===== config.mk =====
export PLATFORM = ihp-sg13g2
export DESIGN_NAME = ikaopll_lfo_apply
export DESIGN_NICKNAME = d
export VERILOG_FILES = /design/src/rtl/ikaopll_lfo_apply.sv
export SDC_FILE = /design/constraint.sdc
export NUM_CORES = 1
export LEC_CHECK = 0
export ABC_AREA = 1
export ABC_CLOCK_PERIOD_IN_PS = 2380
export BUFFER_PORTS_ARGS = -buffer_cell sg13g2_buf_2
export CORE_MARGIN = 25
export CORE_UTILIZATION = 55
export CTS_BUF_LIST = sg13g2_buf_4 sg13g2_buf_8 sg13g2_buf_16
export CTS_CLUSTER_DIAMETER = 40
export DETAILED_ROUTE_END_ITERATION = 8
export PLACE_DENSITY = 0.83
export SLEW_MARGIN = 0
export SYNTH_ARGS = -nofsm -noshare
export SYNTH_HDL_FRONTEND = slang
export SYNTH_SLANG_ARGS = --single-unit
export TNS_END_PERCENT = 50

===== constraint.sdc =====
create_clock -name i_EMUCLK -period 2.38 [get_ports i_EMUCLK]
set_input_delay 0.119 -clock i_EMUCLK [delete_from_list [all_inputs] [get_ports i_EMUCLK]]
set_output_delay 0.119 -clock i_EMUCLK [all_outputs]
set_load 0.02 [all_outputs]

===== src/rtl/ikaopll_lfo_apply.sv =====
// ikaopll_lfo_apply
// Consumer side of the LFO value pair on the OPLL slot bus. The vibrato step
// (PMVAL) and tremolo step (AMVAL) are captured once per 18-slot frame. They
// are then applied to each time-multiplexed slot:
//   - vibrato offsets the doubled F-number, which is then block-shifted into a
//     phase increment;
//   - tremolo gates the AM attenuation.
// The datapath is a two-stage pipeline. It advances only on enable cycles,
// which are EMUCLK posedges with i_phi1_NCEN_n low.
//
// Ports
//   i_EMUCLK       emulator master clock, all state on posedge
//   i_IC_n         asynchronous active-low reset
//   i_phi1_NCEN_n  active-low clock enable
//   i_CYCLE_00     marks the slot-0 enable cycle of each frame
//   i_PMVAL        vibrato step from LFO (3 bits)
//   i_AMVAL        tremolo step from LFO (4 bits)
//   i_FNUM         F-number of the presented slot (9 bits)
//   i_BLOCK        octave block of the presented slot (3 bits)
//   i_PM_EN        vibrato enable of the presented slot
//   i_AM_EN        tremolo enable of the presented slot
//   o_SLOT         slot index tagged to the outputs (0..17)
//   o_FNUM_PM      vibrato-modified doubled F-number (10 bits)
//   o_PHASEINC     phase increment (16 bits)
//   o_AMATT        tremolo attenuation (4 bits)

module ikaopll_lfo_apply (
    input  logic        i_EMUCLK,
    input  logic        i_IC_n,
    input  logic        i_phi1_NCEN_n,
    input  logic        i_CYCLE_00,
    input  logic [2:0]  i_PMVAL,
    input  logic [3:0]  i_AMVAL,
    input  logic [8:0]  i_FNUM,
    input  logic [2:0]  i_BLOCK,
    input  logic        i_PM_EN,
    input  logic        i_AM_EN,
    output logic [4:0]  o_SLOT,
    output logic [9:0]  o_FNUM_PM,
    output logic [15:0] o_PHASEINC,
    output logic [3:0]  o_AMATT
);

    logic        en;

    logic [4:0]  slot_cnt;
    logic        slot_run;
    logic [2:0]  pm_h;
    logic [3:0]  am_h;

    logic [4:0]  slot_in;
    logic [2:0]  pm;
    logic [3:0]  am;
    logic [2:0]  delta;
    logic [10:0] fnum_sum;
    logic [3:0]  am_res;

    logic [4:0]  s1_slot;
    logic [9:0]  s1_fnum;
    logic [2:0]  s1_block;
    logic [3:0]  s1_am;

    logic [16:0] shift_wide;

    assign en = ~i_phi1_NCEN_n;

    // slot_run is clear straight after reset. This makes the first enable
    // cycle count as slot 0, even when reset is released mid-frame.
    always_comb begin
        slot_in = 5'd0;
        if (!i_CYCLE_00 && slot_run && (slot_cnt != 5'd17)) begin
            slot_in = slot_cnt + 5'd1;
        end
    end

    // The slot-0 cycle uses the live LFO values. This keeps the whole frame
    // on the same pair that the hold registers capture at that moment.
    assign pm = i_CYCLE_00 ? i_PMVAL : pm_h;
    assign am = i_CYCLE_00 ? i_AMVAL : am_h;

    // The vibrato magnitude is either fnum>>6 (full step) or fnum>>7
    // (half step). pm[2] selects subtraction. Because delta <= fnum>>6, the
    // subtraction can never underflow, but the addition may wrap at 1024.
    always_comb begin
        delta = 3'd0;
        if (i_PM_EN) begin
            if (pm[0]) begin
                delta = {1'b0, i_FNUM[8:7]};
            end else if (pm[1]) begin
                delta = i_FNUM[8:6];
            end
        end
        if (pm[2]) begin
            fnum_sum = {1'b0, i_FNUM, 1'b0} - {8'd0, delta};
        end else begin
            fnum_sum = {1'b0, i_FNUM, 1'b0} + {8'd0, delta};
        end
    end

    assign am_res = i_AM_EN ? am : 4'd0;

    // The shift is 17 bits wide, so 1023 << 7 keeps its top bit before the
    // final halving.
    assign shift_wide = {7'd0, s1_fnum} << s1_block;

    always_ff @(posedge i_EMUCLK or negedge i_IC_n) begin
        if (!i_IC_n) begin
            slot_cnt <= 5'd0;
            slot_run <= 1'b0;
            pm_h     <= 3'd0;
            am_h     <= 4'd0;
        end else if (en) begin
            slot_cnt <= slot_in;
            slot_run <= 1'b1;
            if (i_CYCLE_00) begin
                pm_h <= i_PMVAL;
                am_h <= i_AMVAL;
            end
        end
    end

    always_ff @(posedge i_EMUCLK or negedge i_IC_n) begin
        if (!i_IC_n) begin
            s1_slot  <= 5'd0;
            s1_fnum  <= 10'd0;
            s1_block <= 3'd0;
            s1_am    <= 4'd0;
        end else if (en) begin
            s1_slot  <= slot_in;
            s1_fnum  <= fnum_sum[9:0];
            s1_block <= i_BLOCK;
            s1_am    <= am_res;
        end
    end

    always_ff @(posedge i_EMUCLK or negedge i_IC_n) begin
        if (!i_IC_n) begin
            o_SLOT     <= 5'd0;
            o_FNUM_PM  <= 10'd0;
            o_PHASEINC <= 16'd0;
            o_AMATT    <= 4'd0;
        end else if (en) begin
            o_SLOT     <= s1_slot;
            o_FNUM_PM  <= s1_fnum;
            o_PHASEINC <= shift_wide[16:1];
            o_AMATT    <= s1_am;
        end
    end

endmodule


===== ihp-sg13g2_excerpts/config.mk =====
# From ihp-sg13g2/config.mk (excerpt)
# The design's config.mk overrides what is set with ?=.
export DONT_USE_CELLS += \
sg13g2_lgcp_1 \
sg13g2_sighold \
sg13g2_slgcp_1 \
sg13g2_dfrbp_2
export MIN_ROUTING_LAYER    ?= Metal2
export MAX_ROUTING_LAYER    ?= Metal5

===== ihp-sg13g2_excerpts/tech.lef =====
# From ihp-sg13g2/lef/sg13g2_tech.lef (excerpt)
LAYER Metal1
  TYPE ROUTING ;
  DIRECTION HORIZONTAL ;
  PITCH 0.42 ;
  WIDTH 0.16 ;
END Metal1
LAYER Metal2
  TYPE ROUTING ;
  DIRECTION VERTICAL ;
  PITCH 0.48 ;
  WIDTH 0.20 ;
END Metal2
LAYER Metal3
  TYPE ROUTING ;
  DIRECTION HORIZONTAL ;
  PITCH 0.42 ;
  WIDTH 0.20 ;
END Metal3
LAYER Metal4
  TYPE ROUTING ;
  DIRECTION VERTICAL ;
  PITCH 0.48 ;
  WIDTH 0.20 ;
END Metal4
LAYER Metal5
  TYPE ROUTING ;
  DIRECTION HORIZONTAL ;
  PITCH 0.42 ;
  WIDTH 0.20 ;
END Metal5
# From ihp-sg13g2/lef/sg13g2_stdcell.lef (excerpt)
SITE CoreSite
  CLASS CORE ;
  SIZE 0.48 BY 3.78 ;
END CoreSite

===== ihp-sg13g2_excerpts/setRC.tcl =====
# From ihp-sg13g2/setRC.tcl (excerpt)
# Resistance in kohm and capacitance in pF, per um of wire. Final timing uses extracted values instead.
set_layer_rc -layer Metal2 -resistance 2.53519E-03 -capacitance 1.69121E-04
set_layer_rc -layer Metal3 -resistance 1.54329E-03 -capacitance 1.82832E-04
set_layer_rc -layer Metal4 -resistance 6.31424E-04 -capacitance 1.66454E-04
set_layer_rc -layer Metal5 -resistance 6.84051E-04 -capacitance 8.57431E-05
set_wire_rc -signal -resistance 2.07259E-03 -capacitance 1.73072E-04
set_wire_rc -clock -resistance 2.48603E-03 -capacitance 1.44812E-04

===== ihp-sg13g2_excerpts/cells.lib =====
/* Excerpt of the cell library that the flow read, with its values unchanged. It holds, for a
   selection of cell families, the type with the most total area after synthesis of the first run.
   Some cells of the worst setup path after layout of the first run are included. Delay tables are
   given for some arcs of that path, cut to the rows and columns near its slews and loads. The other
   tables are samples, cut to their first index points. Other cells, attributes and tables are
   omitted. */
/* ihp-sg13g2/lib/sg13g2_stdcell_typ_1p20V_25C.lib */
library (sg13g2_stdcell_typ_1p20V_25C) {
  delay_model : table_lookup;
  capacitive_load_unit (1,pf);
  leakage_power_unit : "1pW";
  time_unit : "1ns";
  voltage_unit : "1V";
  nom_temperature : 25;
  nom_voltage : 1.2;
  operating_conditions (sg13g2_stdcell_typ_1p20V_25C) {
    process : 1;
    temperature : 25;
    voltage : 1.2;
  }
  lu_table_template (TIMING_DELAY_7x7ds1) {
    variable_1 : input_net_transition;
    variable_2 : total_output_net_capacitance;
  }
  power_lut_template (passive_POWER_7x1ds1) {
    variable_1 : input_transition_time;
  }
  cell (sg13g2_dfrbpq_1) {
    area : 48.9888;
    cell_leakage_power : 510.516;
    pin (Q) {
      direction : "output";
      function : "IQ";
      timing () {
        related_pin : "CLK";
        timing_sense : non_unate;
        timing_type : rising_edge;
        cell_fall (TIMING_DELAY_7x7ds1) {
          index_1 ("0.0186, 0.0966");
          index_2 ("0.001, 0.0234, 0.039");
          values ( \
            "0.154285, 0.209118, 0.243731", \
            "0.191894, 0.246853, 0.281603" \
          );
        }
      }
    }
    pin (CLK) {
      direction : "input";
      capacitance : 0.00276968;
      internal_power () {
        rise_power (passive_POWER_7x1ds1) {
          index_1 ("0.0186, 0.0966, 0.174");
          values ( \
            "0.0110468, 0.0106605, 0.0106869" \
          );
        }
      }
    }
    pin (D) {
      direction : "input";
      capacitance : 0.00141962;
    }
    pin (RESET_B) {
      direction : "input";
      capacitance : 0.00508666;
    }
    ff (IQ,IQN) {
      clear : "RESET_B'";
      clocked_on : "CLK";
      next_state : "D";
    }
  }
  cell (sg13g2_dlygate4sd3_1) {
    area : 16.3296;
    pin (X) {
      direction : "output";
      function : "A";
      timing () {
        related_pin : "A";
        timing_sense : positive_unate;
        timing_type : combinational;
        cell_rise (TIMING_DELAY_7x7ds1) {
          index_1 ("0.0186, 0.0966");
          index_2 ("0.001, 0.0234");
          values ( \
            "0.345051, 0.422955", \
            "0.385669, 0.463611" \
          );
        }
      }
    }
    pin (A) {
      direction : "input";
      capacitance : 0.00150175;
    }
  }
  cell (sg13g2_inv_1) {
    area : 5.4432;
    cell_leakage_power : 63.0032;
    pin (Y) {
      direction : "output";
      function : "!(A)";
    }
    pin (A) {
      direction : "input";
      capacitance : 0.00286745;
    }
  }
  cell (sg13g2_nand2_1) {
    area : 7.2576;
    cell_leakage_power : 81.2456;
    pin (Y) {
      direction : "output";
      function : "!(A*B)";
      timing () {
        related_pin : "A";
        timing_sense : negative_unate;
        timing_type : combinational;
        cell_rise (TIMING_DELAY_7x7ds1) {
          index_1 ("0.0966, 0.174");
          index_2 ("0.001, 0.0234");
          values ( \
            "0.0437056, 0.129513", \
            "0.0541793, 0.163308" \
          );
        }
      }
    }
    pin (A) {
      direction : "input";
      capacitance : 0.00288593;
    }
    pin (B) {
      direction : "input";
      capacitance : 0.00297812;
    }
  }
  cell (sg13g2_nor2_1) {
    area : 7.2576;
    cell_leakage_power : 82.9235;
    pin (Y) {
      direction : "output";
      function : "!(A+B)";
    }
    pin (A) {
      direction : "input";
      capacitance : 0.00304068;
    }
    pin (B) {
      direction : "input";
      capacitance : 0.00291906;
    }
  }
  cell (sg13g2_nor2b_1) {
    area : 9.072;
    pin (Y) {
      direction : "output";
      function : "!(A+!B_N)";
      timing () {
        related_pin : "A";
        timing_sense : negative_unate;
        timing_type : combinational;
        cell_fall (TIMING_DELAY_7x7ds1) {
          index_1 ("0.0186, 0.0966");
          index_2 ("0.001, 0.0234");
          values ( \
            "0.0218649, 0.0737125", \
            "0.0430792, 0.119788" \
          );
        }
      }
    }
    pin (A) {
      direction : "input";
      capacitance : 0.00292348;
    }
    pin (B_N) {
      direction : "input";
      capacitance : 0.00226593;
    }
  }
  cell (sg13g2_o21ai_1) {
    area : 9.072;
    cell_leakage_power : 126.64;
    pin (Y) {
      direction : "output";
      function : "!((A1+A2)*B1)";
    }
    pin (A1) {
      direction : "input";
      capacitance : 0.00337155;
    }
    pin (A2) {
      direction : "input";
      capacitance : 0.0033406;
    }
    pin (B1) {
      direction : "input";
      capacitance : 0.00320963;
    }
  }
}

# Use of the excerpt's cells after synthesis of the first run
# cell count total_area_um2
set synth_cells_by_type {}
lappend synth_cells_by_type {dfrbpq_1 65 3184.3}
lappend synth_cells_by_type {o21ai_1 58 526.2}
lappend synth_cells_by_type {nand2_1 68 493.5}
lappend synth_cells_by_type {inv_1 53 288.5}
lappend synth_cells_by_type {nor2_1 36 261.3}
lappend synth_cells_by_type {nor2b_1 1 9.1}
lappend synth_cells_by_type {{types not in the excerpt (18)} 112 1164.4}
lappend synth_cells_by_type {total 393 5927.2}

# Worst setup path after layout of the first run, arc by arc
# Extracted parasitics: loads include the wires, and delays are computed at the effective capacitance, not at the whole load.
dict set report layout_path_start {
  path_type {reg2reg}
  launch_clock_arrival_ns 0.4456
}
# cell pins edges input_wire_delay_ns input_transition_ns load_cap_pF cell_delay_ns out_arrival_ns
set layout_arcs {}
lappend layout_arcs {dfrbpq_1 {CLK to Q} {rise to fall} 0.0000 0.0334 0.0155 0.1969 0.6425}
lappend layout_arcs {inv_1 {A to Y} {fall to rise} 0.0002 0.0557 0.0062 0.0472 0.6898}
lappend layout_arcs {nand2_2 {B to Y} {rise to fall} 0.0000 0.0388 0.0067 0.0525 0.7424}
lappend layout_arcs {nand2_2 {A to Y} {fall to rise} 0.0000 0.0334 0.0192 0.0520 0.7944}
lappend layout_arcs {nand3_1 {A to Y} {rise to fall} 0.0003 0.0560 0.0108 0.1184 0.9131}
lappend layout_arcs {nand2_1 {A to Y} {fall to rise} 0.0001 0.1128 0.0043 0.0593 0.9725}
lappend layout_arcs {nand2_1 {A to Y} {rise to fall} 0.0000 0.0452 0.0146 0.0986 1.0711}
lappend layout_arcs {nand3_1 {C to Y} {fall to rise} 0.0002 0.0949 0.0079 0.0850 1.1563}
lappend layout_arcs {nand3_1 {A to Y} {rise to fall} 0.0001 0.0630 0.0200 0.1796 1.3360}
lappend layout_arcs {nor3_2 {B to Y} {fall to rise} 0.0002 0.1857 0.0087 0.1428 1.4790}
lappend layout_arcs {nand3_1 {B to Y} {rise to fall} 0.0001 0.1051 0.0135 0.1621 1.6412}
lappend layout_arcs {nor2_2 {A to Y} {fall to rise} 0.0001 0.1356 0.0077 0.0928 1.7341}
lappend layout_arcs {nor2_1 {A to Y} {rise to fall} 0.0000 0.0595 0.0030 0.0445 1.7787}
lappend layout_arcs {dlygate4sd3_1 {A to X} {fall to fall} 0.0000 0.0281 0.0060 0.3815 2.1602}
lappend layout_arcs {nor2_2 {B to Y} {fall to rise} 0.0000 0.0450 0.0026 0.0432 2.2035}
lappend layout_arcs {dlygate4sd3_1 {A to X} {rise to rise} 0.0000 0.0339 0.0038 0.3629 2.5664}
lappend layout_arcs {nor2b_1 {A to Y} {rise to fall} 0.0000 0.0375 0.0036 0.0338 2.6002}
dict set report layout_capture {
  arrival_time_ns 2.6002
  t_required_ns 2.7150
  path_slack_ns 0.1148
}

==> results.md, run 1 <==
- Final setup vio count: 0
- Hold WS: 0.0163 ns
- Setup slack, reg-to-reg: 0.11 ns
- Gpl congestion: 0.508
- 1st-iter DRT viols: 177
- Yosys reg bits: 65
- # fillers: 446
- Latest clock arrival within the worst-skew pair: 0.45 ns
- Syn Area/Cell: 15.1 um2
- Setup TNS: 0 ns
- Crit end category: register
- Reg power frac: 47.8%
- Max Root-Sink Buffers: 2
- Final #Nets: 544
- Total Routing Usage GR: 7.20%
- N_diodes: 0
- Sequential-to-total area share from yosys stat: 53.7%
- Worst-path fanout max: 4
- Critical path class: reg2reg
- Die width: 154 um
- Hold Path Sink: pm_h[0]$_DFFE_PN0N_
- Reg2reg end: s1_fnum[9]$_DFFE_PN0N_
- Clk sink count: 65
- Min-Delay Path Class: in2reg
- Fin. max-slew vios: 0
- Mapped cell area: 5930 um2
- Most frequent cells in the layout: 68 x inv_1, 68 x nand2_1, 64 x dfrbpq_1
- Synth warnings: 1
- DR pass1 iterations: 4
- Pwr per Cell Area: 454 nW/um2
- Die footprint: 23700 um2
- Sw frac: 19.6%
- Yosys cell types: 24
- Pleak: 0.237 uW
- Logic pwr share: 11.8%
- Drc violations: 0
- Metal4 wire len: 412 um
- Detail Route Antenna Nets: 0
- TritonCTS clock tree: built
- Setup Skew: 0.00352 ns
- Post-DP HPWL: 8570 um
- Io pins: 60
- F_max: 441 MHz
- Final worst-path setup slack: 0.115 ns
- Cell count of the worst hold path: 5
- Clock power share: 40.4%
- Peak VDD IR: 4960 uV
- P_int: 2850 uW
- Buffers on Ports: 59
- Syn Inst Count: 393
- Initial Util: 56.3%
- Worst-margin pin slew: 0.323 ns
- Fin crit share: 95.2%
- Net count after synthesis: 418
- CP Launch Type: register
- Worst-path clk slew: 0.03 ns
- Pins over their fanout limit: 1
- Routed length on Metal2: 6770 um
- Share of layout cells above drive strength 1: 16.7%
- Worst R2R Path Depth: 16
- Via density: 5.86
- Worst path arrival time: 2.60 ns
- Status: finished, violations left
- Metal3 Routed Length: 5070 um
- Vias in the first global route: 3012
- Core area: 10500 um2
- Largest net degree at the start of global routing: 17
- Die Span Y: 154 um
- Tmin final: 2.27 ns
- P&R area growth vs syn: 32.0%
- Critical Path RT: 2.71 ns
- Max-cap violations: 0
- Final Hold Viols: 0
- CTS root buffer: buf_4
- Routed WL per cell: 23.0 um
- Number of CTS-inserted buffers: 17
- P_sw: 697 uW
- Failing checks: fanout limit
- Grt ovf: 0
- Reg-to-Reg Start: pm_h[0]$_DFFE_PN0N_
- FP Rows: 27
- Tapcells: 0
- Via Count: 3116
- Initial antenna violation count: 0
- CTS H-tree lvls: 4
- Total Routed Length: 12300 um
- Dpl ws: 0.765 ns
- Max-Slew Margin vs Limit: 87.1%
- Hold Crit Start: i_CYCLE_00
- First-pass GRT wire length: 19400 um
-- power by group through the flow --
stage | sequential, uW | combinational (uW) | clock [uW]
detailed placement | 1710 | 384 | 0
finish | 1700 | 418 | 1430
global placement | 1700 | 374 | 0
floorplan | 1740 | 186 | 0
global route | 1710 | 463 | 1510
CTS | 1700 | 417 | 1450
-- metal layers --
metal,track usage (%),up-vias,share of wire (%)
Metal1,-,1603,-
Metal2,19.5,1435,55
Metal3,10.3,78,41
Metal4,0.0769,0,3.4
Metal5,0,-,0
-- what timing repair did --
action,CTS,global route
gates resized for setup,0,2
setup buffers,0,9
endpoints found under the hold margin,26,0
endpoints found under the setup margin,0,1
hold buffers,25,0
-- final cells by class --
| type | count | area (um2) | share of cell area [%] |
|---|---|---|---|
| Sequential cell | 65 | 3190 | 40.7 |
| Multi-Input combinational cell | 258 | 2290 | 29.2 |
| Timing Repair Buffer | 123 | 1230 | 15.7 |
| Clock buffer | 17 | 740 | 9.46 |
| Inverter | 54 | 307 | 3.92 |
| Clock inverter | 15 | 81.6 | 1.04 |
-- registers in the layout (all words and copies together) (netlist names) --
| register | count |
|---|---|
| o_SLOT | 5 |
| s1_block | 3 |
| pm_h | 3 |
| o_PHASEINC | 16 |
| o_AMATT | 4 |
| s1_fnum | 10 |
| s1_am | 4 |
| o_FNUM_PM | 10 |
| slot_cnt | 5 |
| am_h | 4 |
| slot_run | 1 |
-- cells by family (layout without fill, tap and decap cells) --
logic type      count (synthesis)  in the layout  synth area share [%]
compound gates                 96             96                  15.3
xor+xnor                        1              1                 0.245
buf+inv                        70            209                  7.78
flops                          65             65                  53.7
mux                             5              5                  1.53
simple gates                  156            156                  21.4
-- synthesized netlist by cell type --
library cell	n	share of area [%]
dfrbpq_1	65	54
inv_1	53	4.9
nor2b_1	1	0.15
nor3_1	10	1.5
nor3_2	2	0.55
buf_16	1	0.77
a21o_1	5	1.1
nand3b_1	1	0.21
nand3_1	16	2.4
nand2b_1	8	1.2
inv_8	1	0.31
and2_1	2	0.31
a22oi_1	11	2.0
o21ai_1	58	8.9
and3_1	1	0.21
nand2_1	68	8.3
nor2_1	36	4.4
a21oi_1	22	3.4
nand2_2	6	1.1
nor2_2	2	0.37
mux2_1	5	1.5
xor2_1	1	0.24
buf_1	15	1.8
nand4_1	3	0.55
-- worst max-delay path by stage --
stage,end,slack [ns],from
finish,s1_fnum[9]$_DFFE_PN0N_,0.11,pm_h[0]$_DFFE_PN0N_
CTS,s1_fnum[9]$_DFFE_PN0N_,0.11,pm_h[1]$_DFFE_PN0N_
floorplan,s1_fnum[9]$_DFFE_PN0N_,1.06,pm_h[1]$_DFFE_PN0N_
detailed placement,s1_fnum[9]$_DFFE_PN0N_,0.76,i_CYCLE_00
global placement,s1_fnum[9]$_DFFE_PN0N_,0.90,i_CYCLE_00
global route,s1_fnum[9]$_DFFE_PN0N_,-0.008,pm_h[0]$_DFFE_PN0N_
-- metrics by stage --
step	utilization, %	cell area (um2)	power (uW)	std cells
after detailed placement	62.0	6530	2090	466
after global placement	62.0	6530	2080	466
after global routing	74.3	7830	3680	532
after floorplan	-	5930	1930	393
final	74.3	7830	3550	532
after CTS	73.6	7760	3560	523
-- critical path, cell delays in order, from the launching register on --
cell and delay [ns]:
dfrbpq_1 0.20, inv_1 0.05, nand2_2 0.05, nand2_2 0.05, nand3_1 0.12, nand2_1 0.06
nand2_1 0.10, nand3_1 0.08, nand3_1 0.18, nor3_2 0.14, nand3_1 0.16, nor2_2 0.09
nor2_1 0.04, dlygate4sd3_1 0.38, nor2_2 0.04, dlygate4sd3_1 0.36, nor2b_1 0.03
Note: power is estimated with default switching activity, not from simulation.
==> run 2: changes to the inputs <==
--- a/config.mk
+++ b/config.mk
@@ -5,15 +5,13 @@
 export SDC_FILE = /design/constraint.sdc
 export NUM_CORES = 1
 export LEC_CHECK = 0
-export ABC_AREA = 1
 export ABC_CLOCK_PERIOD_IN_PS = 2380
 export BUFFER_PORTS_ARGS = -buffer_cell sg13g2_buf_2
 export CORE_MARGIN = 25
-export CORE_UTILIZATION = 55
+export CORE_UTILIZATION = 25
 export CTS_BUF_LIST = sg13g2_buf_4 sg13g2_buf_8 sg13g2_buf_16
 export CTS_CLUSTER_DIAMETER = 40
 export DETAILED_ROUTE_END_ITERATION = 8
-export PLACE_DENSITY = 0.83
 export SLEW_MARGIN = 0
 export SYNTH_ARGS = -nofsm -noshare
 export SYNTH_HDL_FRONTEND = slang
==> results.md, run 2 <==
- Critical path class: reg2reg (unchanged)
- Synth warnings: 1 (unchanged)
- Syn Area/Cell: 17.3 um2 (was 15.1 um2)
- Post-DP HPWL: 10500 um (was 8570 um)
- Dpl ws: 0.854 ns (was 0.765 ns)
- Gpl congestion: 0.495 (was 0.508)
- Final Hold Viols: 0 (unchanged)
- Total Routed Length: 13100 um (was 12300 um)
- TritonCTS clock tree: built (unchanged)
- FP Rows: 41 (was 27)
- # fillers: 1635 (was 446)
- Synth Flop Type: dfrbpq_1 (unchanged)
- Failing checks: fanout limit (unchanged)
- Via density: 6.19 (was 5.86)
- Final worst-path setup slack: 0.865 ns (was 0.115 ns)
- Main combinational cell family by area after synthesis: simple AND/OR/NAND/NOR gates (unchanged)
- Critical path buffer and inverter count: 1 (was 3)
- Initial antenna violation count: 0 (unchanged)
- Fin. max-slew vios: 0 (unchanged)
- Simple-Gate Fraction of Synth Area: 17.1% (was 21.4%)
- Worst-margin pin slew: 0.383 ns (was 0.323 ns)
- Top cell type's share of synthesized area: 49.9% (was 53.7%)
- CTS H-tree lvls: 4 (unchanged)
- Yosys cell types: 32 (was 24)
- Pwr per Cell Area: 460 nW/um2 (was 454 nW/um2)
- Crit end category: register (unchanged)
- Status: finished, violations left (unchanged)
- Yosys reg bits: 65 (unchanged)
- Routed WL per cell: 27.7 um (was 23.0 um)
- Synth area leader: dfrbpq_1 (unchanged)
- Grt ovf: 0 (unchanged)
- Postcts setup bufs: 0 (unchanged)
- Latest clock arrival within the worst-skew pair: 0.29 ns (was 0.45 ns)
- Via Count: 2936 (was 3116)
- Max-cap violations: 0 (unchanged)
- CP peak stage delay: 0.29 ns (was 0.38 ns)
- Die Span Y: 210 um (was 154 um)
- 1st-iter DRT viols: 127 (was 177)
- Core area: 24700 um2 (was 10500 um2)
- Tapcells: 0 (unchanged)
- N_diodes: 0 (unchanged)
- Max-Slew Margin vs Limit: 84.7% (was 87.1%)
- Final #Nets: 486 (was 544)
- Critical Path RT: 2.55 ns (was 2.71 ns)
- Cell mode on critical path: a221oi_1 (was nand3_1)
- Crit-path cells: and2_1 -> a22oi_1 -> buf_1 -> o21ai_1 -> a221oi_1 -> nor2_1 -> a221oi_1 -> nand3b_1 (was inv_1 -> nand2_2 -> nand2_2 -> nand3_1 -> nand2_1 -> nand2_1 -> nand3_1 -> nand3_1 -> nor3_2 -> nand3_1 -> nor2_2 -> nor2_1 -> dlygate4sd3_1 -> nor2_2 -> dlygate4sd3_1 -> nor2b_1)
- Pins over their fanout limit: 1 (unchanged)
- Mapped cell area: 6390 um2 (was 5930 um2)
- Setup TNS: 0 ns (unchanged)
- Compound-Gate Fraction of Synth Area: 12.4% (was 15.3%)
- Top-count cell post-synth: dfrbpq_1 (was nand2_1)
- Sequential-to-total area share from yosys stat: 49.9% (was 53.7%)
- Fin crit share: 63.7% (was 95.2%)
- Max reg flops: 16 (unchanged)
- CP Launch Type: register (unchanged)
- Post-synthesis xor/xnor area fraction: 1.82% (was 0.245%)
- Most frequent cells in the layout: 65 x dfrbpq_1, 60 x buf_2, 49 x mux2_1 (was 68 x inv_1, 68 x nand2_1, 64 x dfrbpq_1)
- CTS root buffer: buf_8 (was buf_4)
- CTS resizes: 0 (unchanged)
- Clk sink count: 65 (unchanged)
- RSZ-0062 raised after global routing: false
- Biggest regs: o_PHASEINC: 16 flops, o_FNUM_PM: 10 flops, s1_fnum: 10 flops (unchanged)
- Number of CTS-inserted buffers: 17 (unchanged)
- Detail Route Antenna Nets: 0 (unchanged)
- Syn Inst Count: 369 (was 393)
- Tmin final: 1.52 ns (was 2.27 ns)
- Share of layout cells above drive strength 1: 16.9% (was 16.7%)
- DR pass1 iterations: 4 (unchanged)
- P&R area growth vs syn: 22.6% (was 32.0%)
- Largest Register: o_PHASEINC (unchanged)
- Synth top cells by count: 65 x dfrbpq_1, 49 x mux2_1, 36 x nand2_1 (was 68 x nand2_1, 65 x dfrbpq_1, 58 x o21ai_1)
- Peak VDD IR: 4010 uV (was 4960 uV)
- Die width: 210 um (was 154 um)
- Worst path arrival time: 1.68 ns (was 2.60 ns)
- Io pins: 60 (unchanged)
- Crit-path slowest cell: a221oi_1 (was dlygate4sd3_1)
- Vias in the first global route: 3127 (was 3012)
- Worst-path clk slew: 0.03 ns (about the same)
- Setup Skew: 0.00641 ns (was 0.00352 ns)
- First-pass GRT wire length: 20500 um (was 19400 um)
- Die footprint: 44000 um2 (was 23700 um2)
- Max Root-Sink Buffers: 2 (unchanged)
- Net count after synthesis: 394 (was 418)
- Largest cells by area after synthesis: dfrbpq_1 50%, mux2_1 14%, o21ai_1 4.7%, nand2_1 4.1%, nor2_1 3.0% (was dfrbpq_1 54%, o21ai_1 8.9%, nand2_1 8.3%, inv_1 4.9%, nor2_1 4.4%)
- Worst-path fanout max: 8 (was 4)
- Min-Delay Path Class: in2reg (unchanged)
- Mux contribution to synthesized area: 14.2% (was 1.53%)
- Delay-heaviest family, CP: compound AO/OA/AOI/OAI gates (was simple AND/OR/NAND/NOR gates)
- Buffers on Ports: 59 (unchanged)
- Pleak: 1.10 uW (was 0.237 uW)
- F_max: 660 MHz (was 441 MHz)
- Post-CTS Hold Fix Bufs: 0 (was 25)
- Initial Util: 25.9% (was 56.3%)
- Final setup vio count: 0 (unchanged)
- Commonest non-fill, non-tap cell in the layout: dfrbpq_1
- Largest net degree at the start of global routing: 17 (unchanged)
- Total Routing Usage GR: 4.04% (was 7.20%)
- Drc violations: 0 (unchanged)
## run 2: changes by cell type after synthesis, sizes merged, moves of 10 or more
cell	previous run	this run
mux2	5	50
nand3	16	6
nand2	74	36
nor2	38	26
and2	2	14
inv	54	22
o21ai	58	33
## run 2: area by class of cell
class / count / area, um2 / share of cell area (%)
flip-flops and latches: 65 / 3180 / 40.7
multi-input cells: 261 / 2900 / 37.1
repair buffers: 94 / 791 / 10.1
clock buffers: 17 / 749 / 9.57
inverters: 22 / 120 / 1.53
clock inverters: 15 / 81.6 / 1.04
## run 2: path summary, 6_finish.rpt
path | start | endpoint | slack (ns) | cells after the start
max | pm_h[1]$_DFFE_PN0N_ | s1_fnum[6]$_DFFE_PN0N_ | 0.86 | 8
min | i_BLOCK[1] | s1_block[1]$_DFFE_PN0N_ | 0.03 | 2
max reg2reg | pm_h[1]$_DFFE_PN0N_ | s1_fnum[6]$_DFFE_PN0N_ | 0.86 | 8
min reg2reg | o_PHASEINC[8]$_DFFE_PN0N_ | o_PHASEINC[8]$_DFFE_PN0N_ | 0.29 | 2
max in group asynchronous | i_IC_n | s1_fnum[0]$_DFFE_PN0N_ | 1.58 | 4
min in group asynchronous | i_IC_n | o_PHASEINC[12]$_DFFE_PN0N_ | 0.05 | 1
## run 2: logic make-up (layout without fill, tap and decap cells)
kind of cell / count (synthesis) / count (layout)
flip-flops: 65 / 65
multiplexers: 50 / 50
XOR/XNOR: 8 / 8
AND/OR/NAND/NOR: 126 / 126
buffers and inverters: 43 / 148
AO/OA/AOI/OAI: 77 / 77
## run 2: metal layers
metal / track usage [%] / wire length [um] / up-vias
Metal1: - / - / 1538
Metal2: 9.78 / 6730 / 1337
Metal3: 6.71 / 6080 / 61
Metal4: 0 / 328 / 0
Metal5: 0 / 0 / -
## run 2: where the power goes
group	switching (uW)	internal, uW
clock network	405	1020
logic	250	204
registers	64.8	1660
total	720	2880
## run 2: per-stage QoR
step	std cells	hold slack [ns]	utilization, %	total power (uW)	area (um2)
after floorplan	369	0.216	-	2010	6390
after global placement	442	0.278	28.3	2180	7000
after detailed placement	442	0.281	28.3	2200	7000
after global routing	474	0.00775	31.7	3740	7830
final	474	0.0280	31.7	3600	7830
after CTS	474	0.0151	31.7	3640	7830
==> run 3: changes to the inputs <==
--- a/config.mk
+++ b/config.mk
@@ -5,7 +5,7 @@
 export SDC_FILE = /design/constraint.sdc
 export NUM_CORES = 1
 export LEC_CHECK = 0
-export ABC_CLOCK_PERIOD_IN_PS = 2380
+export ABC_CLOCK_PERIOD_IN_PS = 1300
 export BUFFER_PORTS_ARGS = -buffer_cell sg13g2_buf_2
 export CORE_MARGIN = 25
 export CORE_UTILIZATION = 25
==> constraint.sdc (replaced) <==
create_clock -name i_EMUCLK -period 1.3 [get_ports i_EMUCLK]
set_input_delay 0.065 -clock i_EMUCLK [delete_from_list [all_inputs] [get_ports i_EMUCLK]]
set_output_delay 0.065 -clock i_EMUCLK [all_outputs]
set_load 0.02 [all_outputs]
==> results.md, run 3 (same netlist as run 2, synthesis figures left out) <==
- Number of CTS-inserted buffers: 17 (unchanged)
- Total Routed Length: 14200 um (was 13100 um)
- Failing checks: fanout limit, setup timing (was fanout limit)
- Hold WS: 0.0263 ns (was 0.0280 ns)
- Post-DP HPWL: 11000 um (was 10500 um)
- Buffers on Ports: 59 (unchanged)
- Peak VDD IR: 6420 uV (was 4010 uV)
- P&R area growth vs syn: 30.0% (was 22.6%)
- Io pins: 60 (unchanged)
- Final #Nets: 529 (was 486)
- Pwr per Cell Area: 804 nW/um2 (was 460 nW/um2)
- Setup Skew: 0.00449 ns (was 0.00641 ns)
- Setup slack, reg-to-reg: -0.07 ns (was 0.86 ns)
- Delay-heaviest family, CP: compound AO/OA/AOI/OAI gates (unchanged)
- First-pass GRT wire length: 21900 um (was 20500 um)
- Placed cell area: 7170 um2 (was 7000 um2)
- Gpl congestion: 0.498 (was 0.495)
- Tmin final: 1.37 ns (was 1.52 ns)
- Grt ovf: 0 (unchanged)
- Worst-path clk slew: 0.03 ns (about the same)
- Vias in the first global route: 3252 (was 3127)
- Most frequent cells in the layout: 66 x buf_2, 63 x dfrbpq_1, 62 x buf_1 (was 65 x dfrbpq_1, 60 x buf_2, 49 x mux2_1)
- N_diodes: 0 (unchanged)
- DR pass1 iterations: 4 (unchanged)
- Fin. max-slew vios: 0 (unchanged)
- Initial Util: 25.9% (unchanged)
- Worst R2R Path Depth: 9 (was 8)
- 1st-iter DRT viols: 189 (was 127)
- Fin crit share: 105% (was 63.7%)
- Pleak: 1.07 uW (was 1.10 uW)
- Routed WL per cell: 27.4 um (was 27.7 um)
- Reg-to-Reg Start: pm_h[1]$_DFFE_PN0N_ (unchanged)
- Min-Delay Path Class: in2async (was in2reg)
- Tapcells: 0 (unchanged)
- Via density: 6.07 (was 6.19)
- Largest Register: o_PHASEINC (unchanged)
- FP Rows: 41 (unchanged)
- F_max: 730 MHz (was 660 MHz)
- Largest net degree at the start of global routing: 17 (unchanged)
- Final worst-path setup slack: -0.0691 ns (was 0.865 ns)
- CP peak stage delay: 0.20 ns (was 0.29 ns)
- Commonest non-fill, non-tap cell in the layout: buf_2 (was dfrbpq_1)
- Max-Slew Margin vs Limit: 90.7% (was 84.7%)
- Reg2reg end: s1_fnum[5]$_DFFE_PN0N_ (was s1_fnum[6]$_DFFE_PN0N_)
- Overall Power: 6680 uW (was 3600 uW)
- Final Hold Viols: 0 (unchanged)
- Pins over their fanout limit: 1 (unchanged)
- Share of layout cells above drive strength 1: 18.6% (was 16.9%)
- Crit end category: register (unchanged)
- TritonCTS clock tree: built (unchanged)
- Worst path arrival time: 1.54 ns (was 1.68 ns)
- Initial antenna violation count: 0 (unchanged)
- Worst-margin pin slew: 0.233 ns (was 0.383 ns)
- Final setup vio count: 7 (was 0)
- Status: finished, violations left (unchanged)
- CTS H-tree lvls: 4 (unchanged)
- Worst-path fanout max: 5 (was 8)
- Critical path class: reg2reg (unchanged)
- Crit-path cells: and2_1 -> a22oi_1 -> o21ai_1 -> a221oi_1 -> buf_2 -> buf_1 -> buf_1 -> nor4_2 -> or4_1 (was and2_1 -> a22oi_1 -> buf_1 -> o21ai_1 -> a221oi_1 -> nor2_1 -> a221oi_1 -> nand3b_1)
- CTS root buffer: buf_8 (unchanged)
- Die Span Y: 210 um (unchanged)
- CP Launch Type: register (unchanged)
- Cell mode on critical path: buf_1 (was a221oi_1)
- Crit-path slowest cell: a22oi_1 (was a221oi_1)
- Die footprint: 44000 um2 (unchanged)
- Detail Route Antenna Nets: 0 (unchanged)
- Core area: 24700 um2 (unchanged)
- Via Count: 3139 (was 2936)
- Max Root-Sink Buffers: 2 (unchanged)
- Finished Cell Area: 8300 um2 (was 7830 um2)
- Total Routing Usage GR: 4.36% (was 4.04%)
- Critical path buffer and inverter count: 3 (was 1)
- Die width: 210 um (unchanged)
- RSZ-0062 raised after global routing: true (was false)
- Biggest regs: o_PHASEINC: 16 flops, o_FNUM_PM: 10 flops, s1_fnum: 10 flops (unchanged)
- Drc violations: 0 (unchanged)
- Clk sink count: 65 (unchanged)
- Critical Path RT: 1.47 ns (was 2.55 ns)
- Max-cap violations: 0 (unchanged)
- Latest clock arrival within the worst-skew pair: 0.29 ns (about the same)
- Max reg flops: 16 (unchanged)
- Final core utilization: 33.6% (was 31.7%)
## run 3: worst max-delay path by stage
stage                                  end                start  slack [ns]  depth (start not counted)
floorplan           s1_fnum[5]$_DFFE_PN0N_  pm_h[0]$_DFFE_PN0N_        0.03                          7
global placement    s1_fnum[4]$_DFFE_PN0N_           i_CYCLE_00      -0.007                          8
detailed placement  s1_fnum[4]$_DFFE_PN0N_  pm_h[1]$_DFFE_PN0N_       -0.08                          7
CTS                 s1_fnum[5]$_DFFE_PN0N_  pm_h[0]$_DFFE_PN0N_      -0.003                          8
global route        s1_fnum[7]$_DFFE_PN0N_  pm_h[0]$_DFFE_PN0N_       -0.15                          9
finish              s1_fnum[5]$_DFFE_PN0N_  pm_h[1]$_DFFE_PN0N_       -0.07                          9
## run 3: per-stage QoR
| stage | instances | setup slack (ns) | TNS [ns] |
|---|---|---|---|
| detailed placement | 464 | -0.0754 | -0.253 |
| global route | 517 | -0.145 | -1.04 |
| CTS | 512 | -0.00293 | -0.00539 |
| finish | 517 | -0.0691 | -0.298 |
| floorplan | 369 | 0.0325 | 0 |
| global placement | 464 | -0.00657 | -0.0106 |
## run 3: layout make-up
cell class	count	area, um2
fillers	1628	16400
repair buffers	137	1200
inverters	22	120
clock buffers	17	749
multi-input cells	261	2970
clock inverters	15	81.6
flip-flops and latches	65	3190
## run 3: power breakdown
group	switching (uW)	total (uW)	internal [uW]
clock	757	2630	1870
combinational	485	900	414
sequential	115	3150	3030
## run 3: routing by layer
| metal | wire length, um | vias to the layer above | global-route usage [%] | share of wire, % |
|---|---|---|---|---|
| Metal5 | 0 | - | 0 | 0 |
| Metal3 | 6350 | 79 | 7.10 | 45 |
| Metal1 | - | 1630 | - | - |
| Metal4 | 477 | 0 | 0.108 | 3.4 |
| Metal2 | 7340 | 1430 | 10.6 | 52 |
## run 3: what timing repair did
action	4_1_cts	5_1_grt
cloned	0	0
hold buffers	9	0
endpoints found under the setup margin	7	9
setup buffers	7	5
gates resized for setup	8	4
pin swaps	7	8
endpoints found under the hold margin	9	0
